===== src/rtl/comp_driver.sv =====
// comp_driver: exhaustive 4-bit comparator sweep driver with mismatch counting
//
// Drives all 256 (a, b) operand pairs, A-major and B-minor, into an external
// comparator. Each pair is held for settle_cyc cycles and then its {st, eq, lt}
// result is checked against an internally computed reference.
//
// Ports:
//   clk      in   rising-edge clock
//   rst_n    in   asynchronous active-low reset
//   start    in   one-cycle sweep request, accepted only when idle or done
//   abort    in   ends an active sweep; err_cnt is kept
//   a, b     out  operands driven to the comparator under test
//   st/eq/lt in   comparator result: a<b, a==b, a>b
//   busy     out  sweep in progress
//   done     out  sweep complete, held until the next start or reset
//   pass     out  done with no mismatches
//   err_cnt  out  mismatching pairs in the current or last sweep
//   fail_a/b out  operands of the first failing pair
//
// Build option: define COMP_DRV_FAILLOG_EN to capture the first failing pair
// into fail_a/fail_b. Without it both outputs are tied to zero.
module comp_driver #(
    parameter int unsigned SETTLE_CYC = 2
) (
    input  logic       clk,
    input  logic       rst_n,
    input  logic       start,
    input  logic       abort,
    output logic [3:0] a,
    output logic [3:0] b,
    input  logic       st,
    input  logic       eq,
    input  logic       lt,
    output logic       busy,
    output logic       done,
    output logic       pass,
    output logic [8:0] err_cnt,
    output logic [3:0] fail_a,
    output logic [3:0] fail_b
);
    typedef enum logic [2:0] {IDLE, DRIVE, SETTLE, SAMPLE, DONE_ST} state_t;

    localparam logic [3:0] SETTLE_LAST = 4'(SETTLE_CYC - 1);

    state_t     state, state_nx;
    logic [7:0] idx;
    logic [3:0] cnt;
    logic       accept;
    logic       kill;
    logic       mismatch;

    assign busy     = (state == DRIVE) || (state == SETTLE) || (state == SAMPLE);
    assign accept   = start && ((state == IDLE) || (state == DONE_ST));
    assign kill     = abort && busy;
    assign mismatch = {st, eq, lt} != {a < b, a == b, a > b};
    assign pass     = done && (err_cnt == 9'd0);

    always_comb begin
        state_nx = state;
        case (state)
            IDLE, DONE_ST: state_nx = start ? DRIVE : state;
            DRIVE:         state_nx = (SETTLE_CYC == 0) ? SAMPLE : SETTLE;
            SETTLE:        state_nx = (cnt == SETTLE_LAST) ? SAMPLE : SETTLE;
            SAMPLE:        state_nx = (idx == 8'hff) ? DONE_ST : DRIVE;
            default:       state_nx = IDLE;
        endcase
        if (kill)
            state_nx = IDLE;
    end

    always_ff @(posedge clk or negedge rst_n) begin
        if (!rst_n) begin
            state   <= IDLE;
            a       <= '0;
            b       <= '0;
            idx     <= '0;
            cnt     <= '0;
            err_cnt <= '0;
            done    <= 1'b0;
        end else begin
            state <= state_nx;
            if (kill) begin
                // abort wins over any sample update in the same cycle
                a    <= '0;
                b    <= '0;
                done <= 1'b0;
            end else if (accept) begin
                idx     <= '0;
                err_cnt <= '0;
                done    <= 1'b0;
            end else begin
                case (state)
                    DRIVE: begin
                        a   <= idx[7:4];
                        b   <= idx[3:0];
                        cnt <= '0;
                    end
                    SETTLE: cnt <= cnt + 4'd1;
                    SAMPLE: begin
                        if (mismatch && err_cnt != 9'd256)
                            err_cnt <= err_cnt + 9'd1;
                        if (idx != 8'hff)
                            idx <= idx + 8'd1;
                    end
                    // done is registered one cycle after entering DONE_ST
                    DONE_ST: done <= 1'b1;
                    default: ;
                endcase
            end
        end
    end

`ifdef COMP_DRV_FAILLOG_EN
    always_ff @(posedge clk or negedge rst_n) begin
        if (!rst_n) begin
            fail_a <= '0;
            fail_b <= '0;
        end else if (accept) begin
            fail_a <= '0;
            fail_b <= '0;
        end else if (state == SAMPLE && !abort && mismatch && err_cnt == 9'd0) begin
            fail_a <= a;
            fail_b <= b;
        end
    end
`else
    assign fail_a = 4'd0;
    assign fail_b = 4'd0;
`endif

endmodule


===== config.mk =====
export PLATFORM = ihp-sg13g2
export DESIGN_NAME = comp_driver
export DESIGN_NICKNAME = d
export VERILOG_FILES = /design/src/rtl/comp_driver.sv
export SDC_FILE = /design/constraint.sdc
export NUM_CORES = 1
export LEC_CHECK = 0
export BUFFER_PORTS_ARGS = -buffer_cell sg13g2_buf_4
export CORE_AREA = 20 20 120 123
export DETAILED_ROUTE_END_ITERATION = 10
export DIE_AREA = 0 0 140 143
export PLACE_DENSITY = 0.57
export SYNTH_ARGS = -nofsm -noshare
export SYNTH_HDL_FRONTEND = slang
export SYNTH_SLANG_ARGS = --single-unit

===== constraint.sdc =====
create_clock -name clk -period 1.9 [get_ports clk]
set_clock_uncertainty 0.2 [all_clocks]
set_input_delay 0.285 -clock clk [delete_from_list [all_inputs] [get_ports clk]]
set_output_delay 0.285 -clock clk [all_outputs]
set_load 0.005 [all_outputs]

==> results of run 1 <==
## critical path: stages (launching register included)
cell,delay [ps]
dfrbpq_1,240
xor2_1,140
nor4_2,220
nand2b_1,120
a221oi_1,110
nor3_2,220
buf_2,140
mux2_1,160
o21ai_1,70
## final cells by class
| cell class | count | share of cell area |
|---|---|---|
| clock buffer | 9 | 0.0327 |
| clock inverter | 7 | 0.00952 |
| inverter | 13 | 0.0177 |
| multi-input combinational | 155 | 0.394 |
| sequential | 33 | 0.404 |
| tie | 8 | 0.0145 |
| timing repair buffer | 44 | 0.128 |
## state kept, by name, summed over array words and instances (netlist names)
signal   flops
done         1
idx          8
a            4
state        3
b            4
cnt          4
err_cnt      9
## cells in the final DEF, fill, tap and decap left out
cell type,instances
a21oi_1,9
a221oi_1,3
a22oi_1,11
and2_1,4
and3_1,2
and4_1,2
buf_1,16
buf_2,2
buf_4,35
dfrbpq_1,33
inv_1,20
mux2_1,6
nand2_1,16
nand2b_1,5
nand3_1,11
nand3b_1,2
nand4_1,3
nor2_1,22
nor2b_1,8
nor3_1,3
nor3_2,1
nor4_1,7
nor4_2,1
o21ai_1,22
or2_1,1
or3_1,2
tielo,8
xnor2_1,4
xor2_1,10
## worst paths after layout
| path | from | endpoint | slack [ps] | depth (start not counted) |
|---|---|---|---|---|
| setup / recovery | a[2]$_DFFE_PN0P_ | err_cnt[2]$_DFFE_PN0P_ | 160 | 8 |
| hold / removal | rst_n | idx[3]$_DFFE_PN0P_ | 70 | 1 |
| setup reg to reg | a[2]$_DFFE_PN0P_ | err_cnt[2]$_DFFE_PN0P_ | 160 | 8 |
| hold reg to reg | idx[7]$_DFFE_PN0P_ | idx[7]$_DFFE_PN0P_ | 110 | 2 |
| max in group asynchronous | rst_n | err_cnt[0]$_DFFE_PN0P_ | 1000 | 3 |
| min in group clk | start | state[2]$_DFFE_PN0P_ | 70 | 3 |
## cell families (layout without fill, tap and decap cells)
kind of cell	count (synthesis)	in the layout	share of synthesized area
compound gates	45	45	0.131
simple gates	90	90	0.241
xor+xnor	14	14	0.0597
other cells	1	8	0.00213
buf+inv	29	73	0.0597
mux	6	6	0.0320
flops	33	33	0.475
## power by group through the flow
stage | combinational [mW] | sequential [mW] | clock (mW)
2_1_floorplan | 0.266 | 1.11 | 0
3_3_place_gp | 0.375 | 1.14 | 0
3_5_place_dp | 0.377 | 1.14 | 0
4_1_cts | 0.381 | 1.13 | 0.380
5_1_grt | 0.423 | 1.14 | 0.408
6_report | 0.378 | 1.13 | 0.364
## timing repair
action,CTS,global route
setup buffers,0,2
endpoints found under the setup margin,0,2
gates resized for setup,0,0
## routing by layer
metal / up-vias / global-route usage / share of wire
Metal1: 868 / - / -
Metal3: 20 / 0.0722 / 0.43
Metal4: 0 / 0 / 0.0085
Metal2: 749 / 0.131 / 0.56
Metal5: - / 0 / 0
## through the flow
| stage | worst slack (ps) | cell area, sq um | hold slack, ps | total power [mW] |
|---|---|---|---|---|
| floorplan | 373 | 3450 | 80.6 | 1.38 |
| global placement | 153 | 3820 | 99.1 | 1.52 |
| detailed placement | 129 | 3820 | 98.8 | 1.52 |
| CTS | 169 | 3980 | 56.4 | 1.89 |
| global route | 11.0 | 4000 | 51.7 | 1.97 |
| finish | 162 | 4000 | 70.4 | 1.87 |
==> results.ini, run 1 <==
[logic_synthesis]
postSynthCellCount=218
syn-cell-area_sq_mm=0.00340
ys_seq_area_frac=0.475
post-synth-top-count-cell=dfrbpq_1
yosys_warnings=1
synth_cell_types=28
avgSynthCellArea_sq_um=15.6
synth_top_area_frac=0.475
synth_area_leaders=dfrbpq_1, o21ai_1, nor2_1
synth_top_area_cell=dfrbpq_1
synth_common_cells=dfrbpq_1, nor2_1, o21ai_1, nand2_1, buf_1
synth-seq-cells=33
synth_ff_type=dfrbpq_1

[setup_path]
critPathKind=flop to flop
arrival_ps=1640
endpoint_kind=flop
start_kind=flop
critPathRequiredTime_ps=1800
worstPathMaxFanout=7

[min_path]
hp-class=primary input to async pin

[grt]
grt_max_degree=9
overflow=0
grt_pass1_wl_um=10700
grt_usage=0.0487
antenna_found_initial=0
grt_pass1_vias=1692

[timing]
tns_ps=0
tightest_slew_ps=455
maxSlewViolCount=0
slew_headroom=0.819
hold_viol=0
period_needed_ps=1740
post-route-period-util=0.915
clock.fmax_mhz=575
grt_setup_unrepaired=no
drv_fanout=0
setup_viol_count_final=0

[power_and_ir_drop]
p_leak_nw=379
clockPowerShare=0.195
sw_frac_of_total=0.254
combPwrFrac=0.202
cellPowerDensity_mw_per_mm2=467
irDropWorstVdd_mv=3.14
p_switching_mw=0.475
power_frac_seq=0.603
intPower_mw=1.39

[place]
dp.cells=251
port_buffers=26
dp_hpwl_um=4890
place.gp.congestion=0.482

[final_layout]
areaGrowthSynthToFinish_pct=17.6
multiInputGateArea_sq_mm=0.00157
fin_util=0.408
instances_no_fill=269
drive_above_1_share=0.145
diodes=0
n_fill_cell=623
fin_nets=271
seq_area_sq_mm=0.00162

[clocking]
clk_pin_slew_worst_paths_ps=40
cts_buffers=9
root_buffer=buf_4
clk_path_buf_depth=2
h-tree-depth=3
cts_tree=done
cts_hold_buffers=0
clkLatencyLatePin_ps=230
clock_sinks=33

[detailed_routing]
ant_nets=0
wl_metal2_um=3660
wl_per_cell_um=24.4
drc_errors=0
drt-initial-drc-count=82
metal3_length_um=2850
viasPerCell=6.09
first_pass_iters=4
wl_metal4_um=56
vias=1637
wirelength_um=6560

[floorplanning]
io_pins=35
core_sq_mm=0.00981
die_h_um=143
start_util=0.347
rows=26
die_w_um=140
tap_cells=0
dieArea_sq_mm=0.0200

[flow_run]
cap_violations=0

[outcome]
status=finished clean

Note: power is estimated with default switching activity, not from simulation.
==> inputs of run 2 (changes only) <==
==> constraint.sdc (replaced) <==
create_clock -name clk -period 1.9 [get_ports clk]
set_clock_uncertainty 0.2 [all_clocks]
set_input_delay 0.19 -clock clk [delete_from_list [all_inputs] [get_ports clk]]
set_output_delay 0.19 -clock clk [all_outputs]
set_load 0.005 [all_outputs]
==> results.ini, run 2 (synthesized netlist as in run 1, its figures left out) <==
[outcome]
status=finished clean  ; unchanged

[detailed_routing]
vias=1621  ; was 1637
wl_per_cell_um=23.8  ; was 24.4 um
top_layer_used=Metal4  ; unchanged
viasPerCell=5.92  ; was 6.09
drt-initial-drc-count=119  ; was 82
first_pass_iters=4  ; unchanged
wirelength_um=6520  ; was 6560 um
wl_metal4_um=131  ; was 56 um
metal3_length_um=2680  ; was 2850 um
ant_nets=0  ; unchanged
drc_errors=0  ; unchanged
wl_metal2_um=3710  ; was 3660 um

[floorplanning]
die_h_um=143  ; unchanged
die_w_um=140  ; unchanged
io_pins=35  ; unchanged
rows=26  ; unchanged
tap_cells=0  ; unchanged
core_sq_mm=0.00981  ; unchanged
dieArea_sq_mm=0.0200  ; unchanged
start_util=0.347  ; unchanged

[min_path]
hp-class=primary input to flop  ; was primary input to async pin

[final_layout]
largest_register_ffs=9  ; unchanged
largest_register=err_cnt  ; unchanged
diodes=0  ; unchanged
instances_no_fill=274  ; was 269
final_common_cell=buf_4  ; unchanged
fin_nets=276  ; was 271
n_fill_cell=631  ; was 623
drive_above_1_share=0.139  ; was 0.145
multiInputGateArea_sq_mm=0.00157  ; unchanged
mostFrequentLayoutCells=buf_4, dfrbpq_1, nor2_1, o21ai_1  ; was buf_4, dfrbpq_1, nor2_1, o21ai_1, inv_1
areaGrowthSynthToFinish_pct=19.1  ; was 17.6%
reg_top3=err_cnt: 9 flops, idx: 8 flops  ; unchanged
fin_util=0.413  ; was 0.408
seq_area_sq_mm=0.00162  ; unchanged

[setup_path]
cpMostUsedCell=a221oi_1
arrival_ps=1650  ; was 1640 ps
crit_chain=nand2b_1, a221oi_1, a21oi_1, a221oi_1, nor3_2, buf_1, mux2_1, o21ai_1  ; was xor2_1, nor4_2, nand2b_1, a221oi_1, nor3_2, buf_2, mux2_1, o21ai_1
path_buf_inv=1  ; unchanged
crit_family=compound AO/OA/AOI/OAI gates  ; was simple AND/OR/NAND/NOR gates
worstPathMaxFanout=6  ; was 7
max_stage_delay_ps=270  ; was 240 ps
rrSetupSlack_ps=150  ; was 160 ps
critPathRequiredTime_ps=1800  ; about the same
start_kind=flop  ; unchanged
endpoint_kind=flop  ; unchanged
critPathKind=flop to flop  ; unchanged
crit_slowest_cell=a221oi_1  ; was dfrbpq_1

[timing]
tns_ps=0  ; unchanged
maxSlewViolCount=0  ; unchanged
clock.fmax_mhz=571  ; was 575 MHz
grt_setup_unrepaired=no  ; unchanged
setup_viol_count_final=0  ; unchanged
period_needed_ps=1750  ; was 1740 ps
post-route-period-util=0.921  ; was 0.915
holdWs_ps=21.2  ; was 70.4 ps
slew_headroom=0.832  ; was 0.819
drv_fanout=0  ; unchanged
tightest_slew_ps=421  ; was 455 ps
hold_viol=0  ; unchanged

[power_and_ir_drop]
sw_frac_of_total=0.251  ; was 0.254
power_frac_seq=0.596  ; was 0.603
combPwrFrac=0.210  ; was 0.202
clockPowerShare=0.193  ; was 0.195
irDropWorstVdd_mv=2.76  ; was 3.14 mV
finalPower_mw=1.87  ; about the same
p_leak_nw=376  ; was 379 nW
cellPowerDensity_mw_per_mm2=461  ; was 467 mW/mm^2
p_switching_mw=0.470  ; was 0.475 mW
intPower_mw=1.40  ; was 1.39 mW

[clocking]
clock_sinks=33  ; unchanged
h-tree-depth=3  ; unchanged
cts_tree=done  ; unchanged
clk_pin_slew_worst_paths_ps=40  ; about the same
root_buffer=buf_4  ; unchanged
cts_buffers=9  ; unchanged
clk_path_buf_depth=2  ; unchanged
clkLatencyLatePin_ps=220  ; was 230 ps
cts_resized=0  ; unchanged

[place]
dp_hpwl_um=4970  ; was 4890 um
place.gp.congestion=0.483  ; was 0.482
port_buffers=26  ; unchanged
dp.cells=253  ; was 251

[grt]
overflow=0  ; unchanged
grt_pass1_vias=1667  ; was 1692
grt_usage=0.0475  ; was 0.0487
grt_max_degree=9  ; unchanged
grt_pass1_wl_um=10500  ; was 10700 um
antenna_found_initial=0  ; unchanged

[flow_run]
cap_violations=0  ; unchanged

[run 2: routing by layer]
| metal | track usage | vias to the layer above |
|---|---|---|
| Metal5 | 0 | - |
| Metal4 | 0 | 0 |
| Metal3 | 0.0685 | 23 |
| Metal2 | 0.130 | 720 |
| Metal1 | - | 878 |
[run 2: power groups by stage]
| stage | logic (mW) | registers, mW | clock network, mW |
|---|---|---|---|
| after detailed placement | 0.395 | 1.13 | 0 |
| after floorplan | 0.266 | 1.11 | 0 |
| after CTS | 0.400 | 1.11 | 0.378 |
| after global routing | 0.445 | 1.12 | 0.403 |
| after global placement | 0.393 | 1.13 | 0 |
| final | 0.394 | 1.12 | 0.362 |
[run 2: area by class of cell]
| class | instances | share of cell area |
|---|---|---|
| Clock inverter | 7 | 0.00940 |
| Multi-Input combinational cell | 155 | 0.389 |
| Clock buffer | 9 | 0.0322 |
| Sequential cell | 33 | 0.399 |
| Tie cell | 8 | 0.0143 |
| Timing Repair Buffer | 49 | 0.139 |
| Inverter | 13 | 0.0175 |
[run 2: per-stage QoR]
stage	setup WS, ps	instance area (sq um)
5_1_grt	8.12	4050
3_5_place_dp	117	3830
6_report	150	4050
3_3_place_gp	178	3830
2_1_floorplan	373	3450
4_1_cts	105	4030
[run 2: worst paths after layout]
path	from	end	depth (start not counted)
min in group asynchronous	rst_n	idx[4]$_DFFE_PN0P_	2
worst max-delay path	b[0]$_DFFE_PN0P_	err_cnt[1]$_DFFE_PN0P_	8
worst min register to register	idx[7]$_DFFE_PN0P_	idx[7]$_DFFE_PN0P_	2
worst max register to register	b[0]$_DFFE_PN0P_	err_cnt[1]$_DFFE_PN0P_	8
worst min-delay path	abort	state[1]$_DFFE_PN0P_	3
max in group asynchronous	rst_n	err_cnt[8]$_DFFE_PN0P_	4
[run 2: what timing repair did]
item,CTS,global route
setup endpoints to repair,0,2
endpoints found under the hold margin,3,0
setup buffers,0,3
hold buffers,2,0
[run 2: worst register-to-register path, delay by kind of cell, from the launching register on]
family	cells	stage delay, ps
simple gates	2	260
buf+inv	1	130
flops	1	230
compound gates	4	670
mux	1	140
==> inputs of run 3 (changes only) <==
--- a/config.mk
+++ b/config.mk
@@ -6,9 +6,10 @@
 export NUM_CORES = 1
 export LEC_CHECK = 0
 export BUFFER_PORTS_ARGS = -buffer_cell sg13g2_buf_4
-export CORE_AREA = 20 20 120 123
+export CORE_AREA = 18 18 118 121
+export CTS_BUF_LIST = sg13g2_buf_16
 export DETAILED_ROUTE_END_ITERATION = 10
-export DIE_AREA = 0 0 140 143
+export DIE_AREA = 0 0 136 139
 export PLACE_DENSITY = 0.57
 export SYNTH_ARGS = -nofsm -noshare
 export SYNTH_HDL_FRONTEND = slang
==> constraint.sdc (replaced) <==
create_clock -name clk -period 1.8 [get_ports clk]
set_clock_uncertainty 0.2 [all_clocks]
set_input_delay 0.18 -clock clk [delete_from_list [all_inputs] [get_ports clk]]
set_output_delay 0.18 -clock clk [all_outputs]
set_load 0.005 [all_outputs]
==> results.ini, run 3 (synthesized netlist as in run 1, its figures left out) <==
[outcome]
status=finished clean  ; unchanged

[setup_path]
r2r-end=err_cnt[7]$_DFFE_PN0P_  ; was err_cnt[1]$_DFFE_PN0P_
crit_family=simple AND/OR/NAND/NOR gates  ; was compound AO/OA/AOI/OAI gates
max_stage_delay_ps=240  ; was 270 ps
critPathKind=flop to flop  ; unchanged
worstPathMaxFanout=7  ; was 6
endpoint_kind=flop  ; unchanged
r2r_cells=7  ; was 8
start_kind=flop  ; unchanged
path_buf_inv=0  ; was 1
crit_slowest_cell=nor3_2  ; was a221oi_1
critPathRequiredTime_ps=1640  ; was 1800 ps
rrSetupSlack_ps=130  ; was 150 ps
arrival_ps=1510  ; was 1650 ps
reg2reg_from=b[1]$_DFFE_PN0P_  ; was b[0]$_DFFE_PN0P_
crit_chain=xor2_1, nor4_2, nand2b_1, a221oi_1, nor3_2, nand4_1, mux2_1  ; was nand2b_1, a221oi_1, a21oi_1, a221oi_1, nor3_2, buf_1, mux2_1, o21ai_1

[final_layout]
largest_register_ffs=9  ; unchanged
reg_top3=err_cnt: 9 flops, idx: 8 flops  ; unchanged
areaGrowthSynthToFinish_pct=26.0  ; was 19.1%
fin_util=0.423  ; was 0.413
final_common_cell=dfrbpq_1  ; was buf_4
n_fill_cell=644  ; was 631
mostFrequentLayoutCells=dfrbpq_1, buf_4, nor2_1, o21ai_1, inv_1  ; was buf_4, dfrbpq_1, nor2_1, o21ai_1
drive_above_1_share=0.148  ; was 0.139
fin_nets=272  ; was 276
diodes=0  ; unchanged
largest_register=err_cnt  ; unchanged

[place]
dp_hpwl_um=4910  ; was 4970 um
place.gp.congestion=0.452  ; was 0.483
port_buffers=26  ; unchanged

[timing]
holdWs_ps=25.1  ; was 21.2 ps
grt_setup_unrepaired=no  ; unchanged
tns_ps=0  ; unchanged
setup_viol_count_final=0  ; unchanged
hold_viol=0  ; unchanged
post-route-period-util=0.928  ; was 0.921
tightest_slew_ps=363  ; was 421 ps
clock.fmax_mhz=599  ; was 571 MHz
period_needed_ps=1670  ; was 1750 ps
drv_fanout=0  ; unchanged
maxSlewViolCount=0  ; unchanged
slew_headroom=0.855  ; was 0.832

[power_and_ir_drop]
p_leak_nw=388  ; was 376 nW
cellPowerDensity_mw_per_mm2=611  ; was 461 mW/mm^2
irDropWorstVdd_mv=4.69  ; was 2.76 mV

[floorplanning]
die_h_um=139  ; was 143 um
start_util=0.335  ; was 0.347
dieArea_sq_mm=0.0189  ; was 0.0200 sq mm
rows=27  ; was 26
core_sq_mm=0.0101  ; was 0.00981 sq mm
tap_cells=0  ; unchanged
io_pins=35  ; unchanged
die_w_um=136  ; was 140 um

[clocking]
clk_path_buf_depth=2  ; unchanged
h-tree-depth=3  ; unchanged
postCtsSetupBuffers=0  ; unchanged
cts_tree=done  ; unchanged
clkLatencyLatePin_ps=160  ; was 220 ps
clock_sinks=33  ; unchanged
clk_pin_slew_worst_paths_ps=20  ; was 40 ps
cts_buffers=9  ; unchanged
root_buffer=buf_16  ; was buf_4

[grt]
grt_max_degree=9  ; unchanged
grt_usage=0.0500  ; was 0.0475
grt_pass1_vias=1703  ; was 1667
antenna_found_initial=0  ; unchanged
overflow=0  ; unchanged
grt_pass1_wl_um=10500  ; about the same

[detailed_routing]
wirelength_um=6560  ; was 6520 um
drc_errors=0  ; unchanged
wl_per_cell_um=24.3  ; was 23.8 um
wl_metal4_um=119  ; was 131 um
viasPerCell=6.03  ; was 5.92
drt-initial-drc-count=135  ; was 119
metal3_length_um=2780  ; was 2680 um
ant_nets=0  ; unchanged
wl_metal2_um=3660  ; was 3710 um
vias=1629  ; was 1621
first_pass_iters=4  ; unchanged

[flow_run]
cap_violations=0  ; unchanged

[min_path]
hp-class=primary input to async pin  ; was primary input to flop

run 3: changes by cell type in the layout (fill, tap and decap cells not counted), sizes merged:
cell         delta
dlygate4sd3     -2
buf             -2
run 3: worst register-to-register path, stage by stage (launching register included):
cell and delay (ps):
dfrbpq_1 230, xor2_1 140, nor4_2 200, nand2b_1 120, a221oi_1 110, nor3_2 240, nand4_1 170, mux2_1 160
run 3: power breakdown:
| part | switching [mW] | total [mW] | internal, mW |
|---|---|---|---|
| clock | 0.279 | 1.02 | 0.736 |
| sequential | 0.0764 | 1.19 | 1.12 |
| combinational | 0.240 | 0.409 | 0.169 |
| total | 0.596 | 2.62 | 2.02 |
run 3: worst max-delay path by stage:
stage | to | from | slack, ps | depth (start not counted)
detailed placement | err_cnt[7]$_DFFE_PN0P_ | b[2]$_DFFE_PN0P_ | 140 | 7
floorplan | err_cnt[1]$_DFFE_PN0P_ | a[2]$_DFFE_PN0P_ | 270 | 8
CTS | err_cnt[7]$_DFFE_PN0P_ | b[2]$_DFFE_PN0P_ | 140 | 7
finish | err_cnt[7]$_DFFE_PN0P_ | b[1]$_DFFE_PN0P_ | 130 | 7
global route | err_cnt[7]$_DFFE_PN0P_ | a[0]$_DFFE_PN0P_ | 20 | 7
global placement | err_cnt[7]$_DFFE_PN0P_ | b[2]$_DFFE_PN0P_ | 170 | 7
run 3: area by class of cell:
type | instances | area (sq um) | share of cell area
flip-flops and latches | 33 | 1620 | 0.377
multi-input cells | 155 | 1570 | 0.367
repair buffers | 45 | 519 | 0.121
clock buffers | 9 | 408 | 0.0952
inverters | 13 | 70.8 | 0.0165
tie cells | 8 | 58.1 | 0.0135
clock inverters | 7 | 38.1 | 0.00889
run 3: routing by layer:
| layer | vias to the layer above | track usage | part of all wire |
|---|---|---|---|
| Metal3 | 28 | 0.0773 | 0.42 |
| Metal2 | 730 | 0.127 | 0.56 |
| Metal5 | - | 0 | 0 |
| Metal4 | 0 | 0 | 0.018 |
| Metal1 | 871 | - | - |
run 3: timing repair:
item	in CTS	in global routing
hold buffers	0	0
gates resized for setup	0	2
endpoints found under the setup margin	0	3
run 3: stage by stage:
stage	worst slack, ps	instances	total power [mW]	cell area [sq um]
2_1_floorplan	273	225	1.45	3450
3_3_place_gp	171	254	1.61	3840
3_5_place_dp	140	254	1.61	3840
4_1_cts	136	270	2.64	4280
5_1_grt	17.6	270	2.73	4290
6_report	130	270	2.62	4290
